### src/rtl/lcd_seq_pkg.sv
// lcd_seq_pkg: state encodings, default panel timing and rail decode for lcd_power_sequencer
package lcd_seq_pkg;
  typedef enum logic [2:0] {
    S_OFF     = 3'd0,
    S_VDD_UP  = 3'd1,
    S_LVDS_UP = 3'd2,
    S_ON      = 3'd3,
    S_BL_DN   = 3'd4,
    S_LVDS_DN = 3'd5
  } seqStateT;
  localparam int DEF_CLOCK_KHZ        = 25000;
  localparam int DEF_T_VDD_LVDS_MS    = 10;
  localparam int DEF_T_LVDS_BL_MS     = 200;
  localparam int DEF_T_BL_LVDS_MS     = 200;
  localparam int DEF_T_LVDS_VDD_MS    = 10;
  localparam int DEF_T_OFF_MIN_MS     = 500;
  localparam int DEF_VSYNC_TIMEOUT_MS = 100;
  function automatic logic [2:0] railsOf(seqStateT s);
    return s == S_VDD_UP  ? 3'b100 :
           s == S_LVDS_UP ? 3'b110 :
           s == S_ON      ? 3'b111 :
           s == S_BL_DN   ? 3'b110 :
           s == S_LVDS_DN ? 3'b100 : 3'b000;
  endfunction
endpackage

### src/rtl/seq_ms_timer.sv
// seq_ms_timer: millisecond dwell timer (prescaler + ms down-counter)
//  sysClock/sysReset: clock, sync active-high reset (reset leaves the timer expired)
//  load/loadValue: restart with loadValue ms; done: high in the last cycle of the dwell and after
module seq_ms_timer #(
  parameter int CLOCK_KHZ = 25000
) (
  input  logic        sysClock,
  input  logic        sysReset,
  input  logic        load,
  input  logic [15:0] loadValue,
  output logic        done
);
  localparam int PW = CLOCK_KHZ > 1 ? $clog2(CLOCK_KHZ) : 1;
  logic [PW-1:0] preCnt;
  logic [15:0]   msCnt;
  always_ff @(posedge sysClock) begin
    if (sysReset) begin
      preCnt <= '0;
      msCnt  <= '0;
    end else if (load) begin
      preCnt <= PW'(CLOCK_KHZ - 1);
      msCnt  <= loadValue;
    end else if (preCnt == '0) begin
      preCnt <= PW'(CLOCK_KHZ - 1);
      msCnt  <= msCnt == '0 ? '0 : msCnt - 16'd1;
    end else begin
      preCnt <= preCnt - 1'b1;
    end
  end
  // done one cycle early so a transition taken on it lands exactly T*CLOCK_KHZ cycles after load
  assign done = (msCnt == '0) | (msCnt == 16'd1 & preCnt == '0);
endmodule

### src/rtl/lcd_power_sequencer.sv
// lcd_power_sequencer: panel VDD / LVDS / backlight power sequencer with vsync watchdog
//  sysClock, sysReset (sync, active-high); panelOnReq level request; vsync async LTDC vsync;
//  brightness backlight duty; panelVdd, lvdsEnable, blEnable rails; blPwm backlight PWM;
//  panelReady high in S_ON; videoFault sticky watchdog trip; seqState current state.
//  Define BACKLIGHT_PWM_EN to generate blPwm from brightness; otherwise blPwm = blEnable.
module lcd_power_sequencer import lcd_seq_pkg::*; #(
  parameter int CLOCK_KHZ        = DEF_CLOCK_KHZ,
  parameter int T_VDD_LVDS_MS    = DEF_T_VDD_LVDS_MS,
  parameter int T_LVDS_BL_MS     = DEF_T_LVDS_BL_MS,
  parameter int T_BL_LVDS_MS     = DEF_T_BL_LVDS_MS,
  parameter int T_LVDS_VDD_MS    = DEF_T_LVDS_VDD_MS,
  parameter int T_OFF_MIN_MS     = DEF_T_OFF_MIN_MS,
  parameter int VSYNC_TIMEOUT_MS = DEF_VSYNC_TIMEOUT_MS
) (
  input  logic       sysClock,
  input  logic       sysReset,
  input  logic       panelOnReq,
  input  logic       vsync,
  input  logic [7:0] brightness,
  output logic       panelVdd,
  output logic       lvdsEnable,
  output logic       blEnable,
  output logic       blPwm,
  output logic       panelReady,
  output logic       videoFault,
  output logic [2:0] seqState
);
  seqStateT    state, nextState;
  logic        seqDone, wdDone, vsyncRise, trip, powerOk, reqLowSeen;
  logic [2:0]  vsyncSync;
  logic [15:0] dwell;
  // [0],[1] synchroniser flops, [2] previous synchronised value for edge detect
  assign vsyncRise = vsyncSync[1] & ~vsyncSync[2];
  assign trip      = (state == S_ON) & wdDone & ~vsyncRise;
  assign powerOk   = ~videoFault | reqLowSeen;
  assign seqState  = state;
  always_comb begin
    nextState = state;
    case (state)
      S_OFF:     nextState = panelOnReq & seqDone & powerOk ? S_VDD_UP : S_OFF;
      S_VDD_UP:  nextState = ~panelOnReq ? S_OFF : seqDone ? S_LVDS_UP : S_VDD_UP;
      S_LVDS_UP: nextState = ~panelOnReq ? S_LVDS_DN : seqDone ? S_ON : S_LVDS_UP;
      S_ON:      nextState = ~panelOnReq | trip ? S_BL_DN : S_ON;
      S_BL_DN:   nextState = seqDone ? S_LVDS_DN : S_BL_DN;
      S_LVDS_DN: nextState = seqDone ? S_OFF : S_LVDS_DN;
      default:   nextState = S_LVDS_DN;
    endcase
    dwell = nextState == S_OFF     ? 16'(T_OFF_MIN_MS)  :
            nextState == S_VDD_UP  ? 16'(T_VDD_LVDS_MS) :
            nextState == S_LVDS_UP ? 16'(T_LVDS_BL_MS)  :
            nextState == S_BL_DN   ? 16'(T_BL_LVDS_MS)  :
            nextState == S_LVDS_DN ? 16'(T_LVDS_VDD_MS) : 16'd0;
  end
  always_ff @(posedge sysClock) begin
    if (sysReset) begin
      state                            <= S_OFF;
      {panelVdd, lvdsEnable, blEnable} <= 3'b000;
      panelReady                       <= 1'b0;
      videoFault                       <= 1'b0;
      reqLowSeen                       <= 1'b0;
      vsyncSync                        <= 3'b000;
    end else begin
      state                            <= nextState;
      {panelVdd, lvdsEnable, blEnable} <= railsOf(nextState);
      panelReady                       <= nextState == S_ON;
      videoFault                       <= trip | (videoFault & ~(state == S_OFF & nextState == S_VDD_UP));
      reqLowSeen                       <= trip ? ~panelOnReq : reqLowSeen | ~panelOnReq;
      vsyncSync                        <= {vsyncSync[1:0], vsync};
    end
  end
  seq_ms_timer #(.CLOCK_KHZ(CLOCK_KHZ)) seqTimer (
    .sysClock  (sysClock),
    .sysReset  (sysReset),
    .load      (nextState != state),
    .loadValue (dwell),
    .done      (seqDone)
  );
  // held in load outside S_ON so it starts fresh on S_ON entry
  seq_ms_timer #(.CLOCK_KHZ(CLOCK_KHZ)) wdTimer (
    .sysClock  (sysClock),
    .sysReset  (sysReset),
    .load      ((state != S_ON) | vsyncRise),
    .loadValue (16'(VSYNC_TIMEOUT_MS)),
    .done      (wdDone)
  );
`ifdef BACKLIGHT_PWM_EN
  localparam int PWM_DIV = CLOCK_KHZ / 256 < 1 ? 1 : CLOCK_KHZ / 256;
  localparam int PPW     = PWM_DIV > 1 ? $clog2(PWM_DIV) : 1;
  logic [PPW-1:0] pwmPre;
  logic [7:0]     pwmCnt, duty;
  logic           pwmStep;
  assign pwmStep = pwmPre == PPW'(PWM_DIV - 1);
  always_ff @(posedge sysClock) begin
    if (sysReset) begin
      pwmPre <= '0;
      pwmCnt <= '0;
      duty   <= '0;
    end else begin
      pwmPre <= pwmStep ? '0 : pwmPre + 1'b1;
      pwmCnt <= pwmStep ? pwmCnt + 8'd1 : pwmCnt;
      duty   <= pwmStep & pwmCnt == 8'hff ? brightness : duty;
    end
  end
  assign blPwm = blEnable & (pwmCnt < duty);
`else
  logic unusedBrightness;
  assign unusedBrightness = ^brightness;
  assign blPwm = blEnable;
`endif
endmodule

### config.mk
export PLATFORM = ihp-sg13g2
export DESIGN_NAME = lcd_power_sequencer
export DESIGN_NICKNAME = d
export VERILOG_FILES = /design/src/rtl/lcd_seq_pkg.sv /design/src/rtl/seq_ms_timer.sv /design/src/rtl/lcd_power_sequencer.sv
export SDC_FILE = /design/constraint.sdc
export NUM_CORES = 1
export LEC_CHECK = 0
export ABC_AREA = 1
export BUFFER_PORTS_ARGS = -buffer_cell sg13g2_buf_2
export CORE_MARGIN = 20
export CORE_UTILIZATION = 50
export DETAILED_ROUTE_END_ITERATION = 10
export PLACE_DENSITY = 0.69
export SYNTH_ARGS = -nofsm -noshare
export SYNTH_HDL_FRONTEND = slang
export SYNTH_SLANG_ARGS = --single-unit
export TNS_END_PERCENT = 1
### constraint.sdc
create_clock -name sysClock -period 2.5 [get_ports sysClock]
set_clock_uncertainty 0.2 [all_clocks]
set_input_delay 0.125 -clock sysClock [delete_from_list [all_inputs] [get_ports sysClock]]
set_output_delay 0.125 -clock sysClock [all_outputs]
set_load 0.005 [all_outputs]
==> results.py, run 1 <==
metrics = {
    "sta": {
        "rsz0062_at_grt": "yes",
        "postLayoutSetupSlackWorst_ns": 0.131,
        "relSlewSlack_pct": 90.8,
        "max_slew.worst_pin.slew_ns": 0.232,
        "min_period_ns": 2.37,
        "setup_viol": 0,
        "fmaxAchievable_mhz": 422,
        "slew_viol_final": 0,
        "finalHoldViolCount": 0,
        "finalSetupTns_ns": 0,
        "min_period_over_period_pct": 94.8,
        "fanout_violations": 1,
    },
    "clock_tree": {
        "numCtsBuffers": 17,
        "clkLatencyLatePin_ns": 0.33,
        "h-tree-depth": 4,
        "clk_transition_reported_paths_ns": 0.03,
        "cts_tree": "done",
        "clock-sinks": 74,
        "clock_path_buffers": 2,
        "root_buffer": "buf_4",
    },
    "cells_and_area": {
        "finalNetCount": 624,
        "final_cell_mix": "tiehi (74), dfrbpq_1 (72), a21oi_1 (63)",
        "n_antenna_cell": 0,
        "layout_commonest_cell": "tiehi",
        "drive_above_1_share_pct": 11.9,
        "fin_cells": 616,
        "syn2layout_area_growth_pct": 22.0,
    },
    "placement": {
        "gp_congestion": 0.453,
        "dp.cells": 577,
        "pre_cts_slack_ns": 0.130,
        "numPortBuffers": 12,
        "place_hpwl_mm": 8.37,
    },
    "route": {
        "drtIter0Drc": 213,
        "via_count": 3267,
        "drt-vias-per-instance": 5.30,
        "drcViolationCount": 0,
        "routed.top_layer": "Metal4",
        "wl_metal3_mm": 4.04,
        "drt_wl_total_mm": 11.2,
        "wl_per_cell_um": 18.2,
        "first_pass_iters": 4,
        "drtAntennaViolNets": 0,
        "wl_metal2_mm": 6.78,
        "metal4_length_um": 379,
    },
    "critical_path": {
        "cp_cell_sequence": "nor2_2 -> nand4_1 -> nor3_2 -> nand3_1 -> nor3_2 -> nand3_1 -> nand2_2 -> nand2_2 -> nand2_2 -> nand2_2 -> nor2_2 -> nand2_2 -> nand2_2 -> nand2_2 -> nor3_2 -> buf_2 -> buf_8 -> a21oi_2 -> a21oi_2",
        "endpoint": "seqTimer.msCnt[7]",
        "timing.rr.end": "seqTimer.msCnt[7]",
        "critical_path_class": "flip-flop to flip-flop",
        "max_stage_delay_ns": 0.20,
        "r2r_start": "seqTimer.preCnt[1]",
        "reg2reg_slack_ns": 0.13,
        "crit_path_start_kind": "flip-flop",
        "crit_slowest_cell": "dfrbpq_1",
        "critPathRequiredTime_ns": 2.51,
        "r2r_cells": 19,
        "cp_max_fo": 4,
        "startpoint": "seqTimer.preCnt[1]",
        "cp.arrival_ns": 2.37,
        "timing.critical_path.mode_cell": "nand2_2",
        "critPathCaptureType": "flip-flop",
    },
    "yosys": {
        "post_synth_inst_count": 457,
        "synth_top_flop_cell": "dfrbpq_1",
        "yosys-top-cells-area": "dfrbpq_1 (52%), a21oi_1 (8.8%), nor2_1 (5.7%), nand2_1 (4.9%), inv_1 (4.5%)",
        "synth_top_cell_area_share_pct": 52.3,
        "synth_seq_cells": 74,
        "avgSynthCellArea_um2": 15.2,
        "netlist_area_mm2": 0.00693,
        "yosysSeqAreaShare_pct": 52.3,
        "yosysTopAreaCell": "dfrbpq_1",
        "yosysWarnings": 1,
        "synth_cell_type_count": 27,
    },
    "outcome": {
        "status": "finished with violations",
        "violations": "max-fanout violations",
    },
    "global_route": {
        "antenna_found_initial": 0,
        "grt.overflow.total": 0,
        "grt_usage_pct": 6.59,
        "grt_start_max_net_pins": 17,
        "grt_pass1_wl_mm": 18.6,
        "grt_pass1_vias": 3166,
    },
    "power": {
        "powerDensity_mw_per_mm2": 520,
        "leakage_nw": 339,
        "peakVddDrop_mv": 9.62,
    },
    "floorplanning": {
        "die_y_um": 158,
        "nWellTaps": 0,
        "dieArea_mm2": 0.0249,
        "std_cell_rows": 30,
        "initial_core_util_pct": 52.2,
        "core_area_mm2": 0.0133,
        "ios": 21,
        "die_width_um": 158,
    },
    "min_path": {
        "min_path_type": "flip-flop to flip-flop",
    },
    "run": {
        "drv_cap": 0,
    },
}
worst min path at each step:
stage | start | slack (ns) | cells past startpoint | endpoint
floorplan | sysReset | -0.01 | 1 | seqState[1]
global placement | vsyncSync[0] | 0.05 | 1 | vsyncSync[1]
detailed placement | vsyncSync[0] | 0.05 | 1 | vsyncSync[1]
CTS | vsyncSync[0] | 0.07 | 1 | vsyncSync[1]
global route | vsyncSync[0] | 0.06 | 1 | vsyncSync[1]
finish | vsyncSync[0] | 0.06 | 1 | vsyncSync[1]
cell usage after synthesis, types with 2 or more instances:
cell type  number
nand3_1        26
nor3_1         12
dfrbpq_1       74
inv_1          57
xnor2_1        11
and2_1          3
nand2_2        12
o21ai_1        32
xor2_1          9
nor4_1          4
nand2_1        47
nand4_1         2
nor3_2          6
buf_2           2
buf_1           7
nor2_1         54
a22oi_1         3
nor2b_1         6
a21oi_1        67
nor2_2          7
nand2b_1       10
per-stage QoR:
| stage | power, mW | instance area, um^2 | utilization (%) | hold WS, ns |
|---|---|---|---|---|
| 2_1_floorplan | 3.04 | 7460 | - | -0.00988 |
| 3_3_place_gp | 3.41 | 7820 | 58.9 | 0.0503 |
| 3_5_place_dp | 3.46 | 7820 | 58.9 | 0.0533 |
| 4_1_cts | 4.28 | 8290 | 62.4 | 0.0659 |
| 5_1_grt | 4.67 | 8460 | 63.7 | 0.0593 |
| 6_report | 4.40 | 8460 | 63.7 | 0.0573 |
power by group:
part           internal [mW]  switching [mW]
registers               1.89           0.100
clock network          0.489           0.317
logic                  0.671           0.925
total                   3.05            1.34
metal layers:
layer | vias to the layer above | global-route usage [%]
Metal4 | 0 | 0.0560
Metal3 | 70 | 8.50
Metal5 | - | 0
Metal1 | 1796 | -
Metal2 | 1401 | 19.1
kinds of logic (layout without fill, tap and decap cells):
logic type | after synthesis | after routing | share of synthesized area [%]
simple gates | 191 | 191 | 23.8
buf+inv | 68 | 154 | 6.02
compound gates | 103 | 103 | 13.6
other cells | 1 | 74 | 0.105
xor+xnor | 20 | 20 | 4.19
flops | 74 | 74 | 52.3
cell type report:
cell class | count | area (um^2)
Clock buffer | 17 | 392
Clock inverter | 6 | 32.7
Fill cell | 710 | 4820
Inverter | 57 | 312
Multi-Input combinational cell | 314 | 2920
Sequential cell | 74 | 3630
Tie cell | 74 | 537
Timing Repair Buffer | 74 | 630
sequential cells by signal, indices dropped and copies added (netlist names):
| signal | cells |
|---|---|
| seqTimer.msCnt | 16 |
| reqLowSeen | 1 |
| wdTimer.preCnt | 15 |
| panelVdd | 1 |
| wdTimer.msCnt | 16 |
| panelReady | 1 |
| lvdsEnable | 1 |
| seqTimer.preCnt | 15 |
| seqState | 3 |
| vsyncSync | 3 |
| videoFault | 1 |
| blEnable | 1 |
what timing repair did:
action | CTS | global route
endpoints found under the hold margin | 22 | 0
setup buffers | 0 | 13
resized for setup | 0 | 16
hold buffers | 3 | 0
setup endpoints to repair | 0 | 32
critical path, delay by kind of cell (launching register included):
kind            cells  cell delay (ns)
compound gates      2             0.11
buf+inv             2             0.21
flops               1             0.20
simple gates       15             1.52
No activity file was read; power rests on OpenSTA's default activity.
==> run 2: changes to the inputs <==
==> constraint.sdc (replaced) <==
create_clock -name sysClock -period 2.5 [get_ports sysClock]
set_clock_uncertainty 0.2 [all_clocks]
set_input_delay 0.5 -clock sysClock [delete_from_list [all_inputs] [get_ports sysClock]]
set_output_delay 0.5 -clock sysClock [all_outputs]
set_load 0.005 [all_outputs]
==> run 2 against run 1 <==
  * The flow still finishes with violations (max-fanout violations)
  * Worst setup slack worse by 0.013 ns
  * Core utilization down 0.29 points
  * Sequential power about the same
  * Largest cell class unchanged
==> results.py, run 2 (synthesis results as in run 1) <==
metrics = {
    "min_path": {
        "holdPathEnd": "vsyncSync[1]",
        "min_from": "vsyncSync[0]",
        "min_path_type": "flip-flop to flip-flop",
        "whs_path_depth": 1,
    },
    "sta": {
        "fmaxAchievable_mhz": 420,
        "max_slew.worst_pin.slew_ns": 0.210,
        "slew_viol_final": 0,
        "fanout_violations": 1,
        "relSlewSlack_pct": 91.6,
        "min_period_ns": 2.38,
        "finalHoldViolCount": 0,
        "rsz0062_at_grt": "yes",
        "min_period_over_period_pct": 95.3,
        "setup_viol": 0,
    },
    "floorplanning": {
        "dieArea_mm2": 0.0249,
        "nWellTaps": 0,
        "initial_core_util_pct": 52.2,
        "std_cell_rows": 30,
        "ios": 21,
        "die_width_um": 158,
        "die_y_um": 158,
        "core_area_mm2": 0.0133,
    },
    "clock_tree": {
        "numCtsBuffers": 17,
        "clock-sinks": 74,
        "root_buffer": "buf_4",
        "h-tree-depth": 4,
        "hold_buffers": 0,
        "clkLatencyLatePin_ns": 0.33,
        "clk_transition_reported_paths_ns": 0.03,
        "clock_path_buffers": 2,
        "cts_tree": "done",
    },
    "cells_and_area": {
        "fin_area_mm2": 0.00842,
        "final_cell_mix": "tiehi (74), dfrbpq_1 (71), inv_1 (63)",
        "top_regs": "seqTimer.msCnt (16), wdTimer.msCnt (16)",
        "syn2layout_area_growth_pct": 21.5,
        "drive_above_1_share_pct": 12.9,
        "n_antenna_cell": 0,
        "finalNetCount": 619,
        "utilization_pct": 63.4,
        "layout_commonest_cell": "tiehi",
    },
    "critical_path": {
        "timing.rr.end": "seqTimer.msCnt[6]",
        "r2r_cells": 19,
        "crit_path_start_kind": "flip-flop",
        "cp.buffers_inverters": 2,
        "cp.arrival_ns": 2.38,
        "timing.critical_path.mode_cell": "nand2_2",
        "critPathRequiredTime_ns": 2.50,
        "r2r_start": "wdTimer.preCnt[0]",
        "cp_max_fo": 5,
        "critical_path_class": "flip-flop to flip-flop",
        "cp_cell_sequence": "nor2_2 -> nand2_2 -> nor2_2 -> nand3_1 -> nor3_2 -> nand3_1 -> nor3_2 -> nand3_1 -> nand2_1 -> nand2_2 -> nand3_1 -> nand2_2 -> nand2_2 -> nand2_2 -> nor3_2 -> buf_2 -> buf_2 -> a21oi_1 -> a21oi_1",
        "crit_slowest_cell": "dfrbpq_2",
        "reg2reg_slack_ns": 0.12,
        "max_stage_delay_ns": 0.20,
        "crit_family": "simple AND/OR/NAND/NOR gates",
        "critPathCaptureType": "flip-flop",
    },
    "power": {
        "swShare_pct": 30.5,
        "powerDensity_mw_per_mm2": 520,
        "pwr-share-comb_pct": 36.2,
        "p_int_mw": 3.04,
        "power_frac_clock_pct": 18.3,
        "leakage_nw": 338,
        "peakVddDrop_mv": 7.56,
        "p_sw_mw": 1.34,
        "pwr-share-seq_pct": 45.5,
    },
    "placement": {
        "gp_congestion": 0.453,
        "place_hpwl_mm": 7.98,
        "numPortBuffers": 12,
        "postPlaceCellArea_mm2": 0.00783,
    },
    "run": {
        "drv_cap": 0,
    },
    "global_route": {
        "grt_pass1_vias": 3143,
        "grt_pass1_wl_mm": 17.3,
        "grt_start_max_net_pins": 17,
        "antenna_found_initial": 0,
        "grt_usage_pct": 6.03,
        "grt.overflow.total": 0,
    },
    "route": {
        "drcViolationCount": 0,
        "drt_wl_total_mm": 10.6,
        "drt-vias-per-instance": 5.24,
        "first_pass_iters": 4,
        "wl_per_cell_um": 17.4,
        "via_count": 3204,
        "wl_metal3_mm": 4.10,
        "drtAntennaViolNets": 0,
        "wl_metal2_mm": 6.34,
        "drtIter0Drc": 154,
        "metal4_length_um": 205,
    },
    "outcome": {
        "status": "finished with violations",
        "violations": "max-fanout violations",
    },
}
run 2: worst max-delay path by stage:
stage,depth (start not counted),slack (ns),end,from
2_1_floorplan,19,0.24,seqTimer.msCnt[2],seqTimer.preCnt[1]
3_3_place_gp,23,0.20,seqTimer.msCnt[6],wdTimer.msCnt[0]
3_5_place_dp,23,0.12,seqTimer.msCnt[9],wdTimer.msCnt[0]
4_1_cts,23,0.11,seqTimer.msCnt[9],wdTimer.msCnt[0]
5_1_grt,19,-0.06,seqTimer.msCnt[7],wdTimer.preCnt[3]
6_report,19,0.12,seqTimer.msCnt[6],wdTimer.preCnt[0]
run 2: layout make-up:
class	instances	area, um^2
Fill cell	716	4860
Inverter	57	310
Timing Repair Buffer	69	575
Clock inverter	6	32.7
Tie cell	74	537
Sequential cell	74	3630
Multi-Input combinational cell	314	2940
Clock buffer	17	392
run 2: power by group through the flow:
stage	Combinational, mW	Clock, mW	Sequential [mW]
6_report	1.59	0.802	1.99
5_1_grt	1.77	0.873	2.01
4_1_cts	1.48	0.828	1.99
3_5_place_dp	1.47	0	2.01
3_3_place_gp	1.45	0	2.00
2_1_floorplan	1.05	0	1.98
run 2: metrics by stage:
stage               hold WS, ns  worst slack, ns  cells  setup TNS, ns  power, mW
CTS                      0.0574            0.105    600              0       4.30
global route             0.0682          -0.0622    611         -0.728       4.64
floorplan                0.0464            0.241    530              0       3.04
finish                   0.0563            0.118    611              0       4.38
global placement         0.0478            0.196    577              0       3.45
detailed placement       0.0519            0.121    577              0       3.48
run 2: worst reg2reg max path: cells and delay by family (launching register included):
kind,cells,stage delay (ns)
flip-flops,1,0.20
AND/OR/NAND/NOR,15,1.51
buffers and inverters,2,0.22
AO/OA/AOI/OAI,2,0.13
run 2: what timing repair did:
| item | in CTS | in global routing |
|---|---|---|
| setup buffers | 0 | 11 |
| resized for setup | 0 | 20 |
| endpoints found under the setup margin | 0 | 31 |
run 2: metal layers:
layer	vias up	global-route usage, %	part of all wire (%)
Metal5	-	0	0
Metal1	1788	-	-
Metal4	0	0.112	1.9
Metal2	1370	16.2	60
Metal3	46	8.66	38
==> run 3: changes to the inputs <==
--- a/config.mk
+++ b/config.mk
@@ -8,9 +8,8 @@
 export ABC_AREA = 1
 export BUFFER_PORTS_ARGS = -buffer_cell sg13g2_buf_2
 export CORE_MARGIN = 20
-export CORE_UTILIZATION = 50
+export CORE_UTILIZATION = 45
 export DETAILED_ROUTE_END_ITERATION = 10
-export PLACE_DENSITY = 0.69
 export SYNTH_ARGS = -nofsm -noshare
 export SYNTH_HDL_FRONTEND = slang
 export SYNTH_SLANG_ARGS = --single-unit
==> run 3 against run 2 <==
  * The run still ends with max-fanout violations unresolved
  * Global-route usage fell by 0.11 points
  * Fmax fell by 0.35%
  * Core utilization fell by 7.8 points
  * Cell area fell by 1.1%
  * First-iteration DRC count rose by 19%
  * Critical path depth fell by 2
  * Worst setup slack got worse by 0.0085 ns
  * Flip-flop and latch count did not move
  * Total power fell by 1.8%
  * Critical path type unchanged
==> results.py, run 3 (synthesis results as in run 1) <==
metrics = {
    "power": {
        "pwr-share-comb_pct": 34.9,
        "p_int_mw": 2.99,
        "powerDensity_mw_per_mm2": 517,
        "pwr-share-seq_pct": 46.4,
        "peakVddDrop_mv": 6.77,
        "swShare_pct": 30.5,
        "leakage_nw": 446,
        "p_total_mw": 4.30,
        "p_sw_mw": 1.31,
        "power_frac_clock_pct": 18.7,
    },
    "outcome": {
        "status": "finished with violations",
        "violations": "max-fanout violations",
    },
    "floorplanning": {
        "std_cell_rows": 32,
        "ios": 21,
        "dieArea_mm2": 0.0269,
        "initial_core_util_pct": 46.3,
        "die_width_um": 164,
        "core_area_mm2": 0.0150,
        "die_y_um": 164,
        "nWellTaps": 0,
    },
    "sta": {
        "rsz0062_at_grt": "yes",
        "min_period_ns": 2.39,
        "fmaxAchievable_mhz": 418,
        "setup_viol": 0,
        "max_slew.worst_pin.slew_ns": 0.235,
        "slew_viol_final": 0,
        "min_period_over_period_pct": 95.6,
        "fanout_violations": 1,
        "relSlewSlack_pct": 90.6,
        "finalHoldViolCount": 0,
    },
    "route": {
        "via_count": 3175,
        "drt-vias-per-instance": 5.21,
        "first_pass_iters": 4,
        "wl_per_cell_um": 17.7,
        "drt_wl_total_mm": 10.8,
        "drtAntennaViolNets": 0,
        "drtIter0Drc": 183,
        "drcViolationCount": 0,
    },
    "placement": {
        "postPlaceCellArea_mm2": 0.00781,
        "place_hpwl_mm": 8.28,
        "gp_congestion": 0.462,
        "numPortBuffers": 12,
    },
    "cells_and_area": {
        "final_cell_mix": "tiehi (74), dfrbpq_1 (73), a21oi_1 (67)",
        "top_regs": "seqTimer.msCnt (16), wdTimer.msCnt (16)",
        "finalNetCount": 617,
        "n_antenna_cell": 0,
        "layout_commonest_cell": "tiehi",
        "drive_above_1_share_pct": 10.5,
        "fin_area_mm2": 0.00832,
        "syn2layout_area_growth_pct": 20.1,
    },
    "global_route": {
        "grt_usage_pct": 5.92,
        "antenna_found_initial": 0,
        "grt_pass1_wl_mm": 18.3,
        "grt.overflow.total": 0,
        "grt_pass1_vias": 3215,
        "grt_start_max_net_pins": 17,
    },
    "run": {
        "drv_cap": 0,
    },
    "critical_path": {
        "critical_path_class": "flip-flop to flip-flop",
        "startpoint": "seqTimer.preCnt[0]",
        "cp.arrival_ns": 2.40,
        "critPathRequiredTime_ns": 2.51,
        "cp_max_fo": 6,
        "crit_path_start_kind": "flip-flop",
        "critPathCaptureType": "flip-flop",
        "r2r_start": "seqTimer.preCnt[0]",
    },
    "min_path": {
        "min_path_type": "flip-flop to flip-flop",
        "min_from": "vsyncSync[0]",
    },
    "clock_tree": {
        "clock-sinks": 74,
        "clk_transition_reported_paths_ns": 0.03,
        "cts_tree": "done",
        "root_buffer": "buf_4",
        "h-tree-depth": 4,
        "clock_path_buffers": 2,
        "clkLatencyLatePin_ns": 0.33,
        "numCtsBuffers": 17,
    },
}
[run 3: cell count changes in the layout (fill, tap and decap cells not counted), moves of 2 or more]
cell / before / now
a21oi_1: 60 / 67
dfrbpq_2: 3 / 1
a21oi_2: 7 / 0
dfrbpq_1: 71 / 73
buf_1: 47 / 49
buf_8: 18 / 16
buf_2: 19 / 16
[run 3: stage by stage]
step	util (%)	setup slack [ns]	cells	hold slack [ns]	setup TNS, ns
2_1_floorplan	-	0.241	530	0.0464	0
3_3_place_gp	52.1	0.155	576	0.0482	0
3_5_place_dp	52.1	0.118	576	0.0499	0
4_1_cts	55.0	0.107	599	0.0589	0
5_1_grt	55.6	-0.0826	609	0.0669	-0.927
6_report	55.6	0.109	609	0.0583	0
[run 3: worst max-delay path, stage by stage (launching register included)]
cell	delay [ns]
dfrbpq_2	0.19
nor2_2	0.09
nand4_1	0.16
nor3_2	0.11
nand3_1	0.14
nor3_2	0.20
nand3_1	0.18
nand2_2	0.09
nand2_1	0.08
o21ai_1	0.08
nor2_2	0.08
nand3_1	0.07
nand2_2	0.10
nor2_2	0.11
nand2_2	0.12
buf_1	0.10
o21ai_1	0.11
a21oi_1	0.06
[run 3: path summary, 6_finish.rpt]
check	endpoint	slack, ns	cells past startpoint
worst max-delay path	seqTimer.msCnt[5]	0.11	17
worst min-delay path	vsyncSync[1]	0.06	1
worst max register to register	seqTimer.msCnt[5]	0.11	17
worst min register to register	vsyncSync[1]	0.06	1
[run 3: cell type report]
cell class,count,area (um^2)
Sequential cell,74,3630
Clock inverter,6,32.7
Clock buffer,17,392
Inverter,57,310
Tie cell,74,537
Timing Repair Buffer,67,530
Multi-Input combinational cell,314,2900
Fill cell,877,6660
[run 3: power groups by stage]
stage	logic [mW]	clock network [mW]	registers (mW)
final	1.50	0.805	1.99
after global routing	1.69	0.884	2.01
after CTS	1.44	0.828	1.99
after global placement	1.40	0	2.00
after floorplan	1.05	0	1.98
after detailed placement	1.44	0	2.01
[run 3: what timing repair did]
| action | 4_1_cts | 5_1_grt |
|---|---|---|
| setup buffers | 0 | 10 |
| hold buffers | 0 | 0 |
| gates resized for setup | 0 | 4 |
| endpoints found under the setup margin | 0 | 32 |
[run 3: routing by layer]
metal / vias to the layer above / global-route usage (%) / wire length, um
Metal1: 1781 / - / -
Metal2: 1337 / 15.8 / 6200
Metal3: 57 / 8.70 / 4300
Metal4: 0 / 0 / 260
Metal5: - / 0 / 0
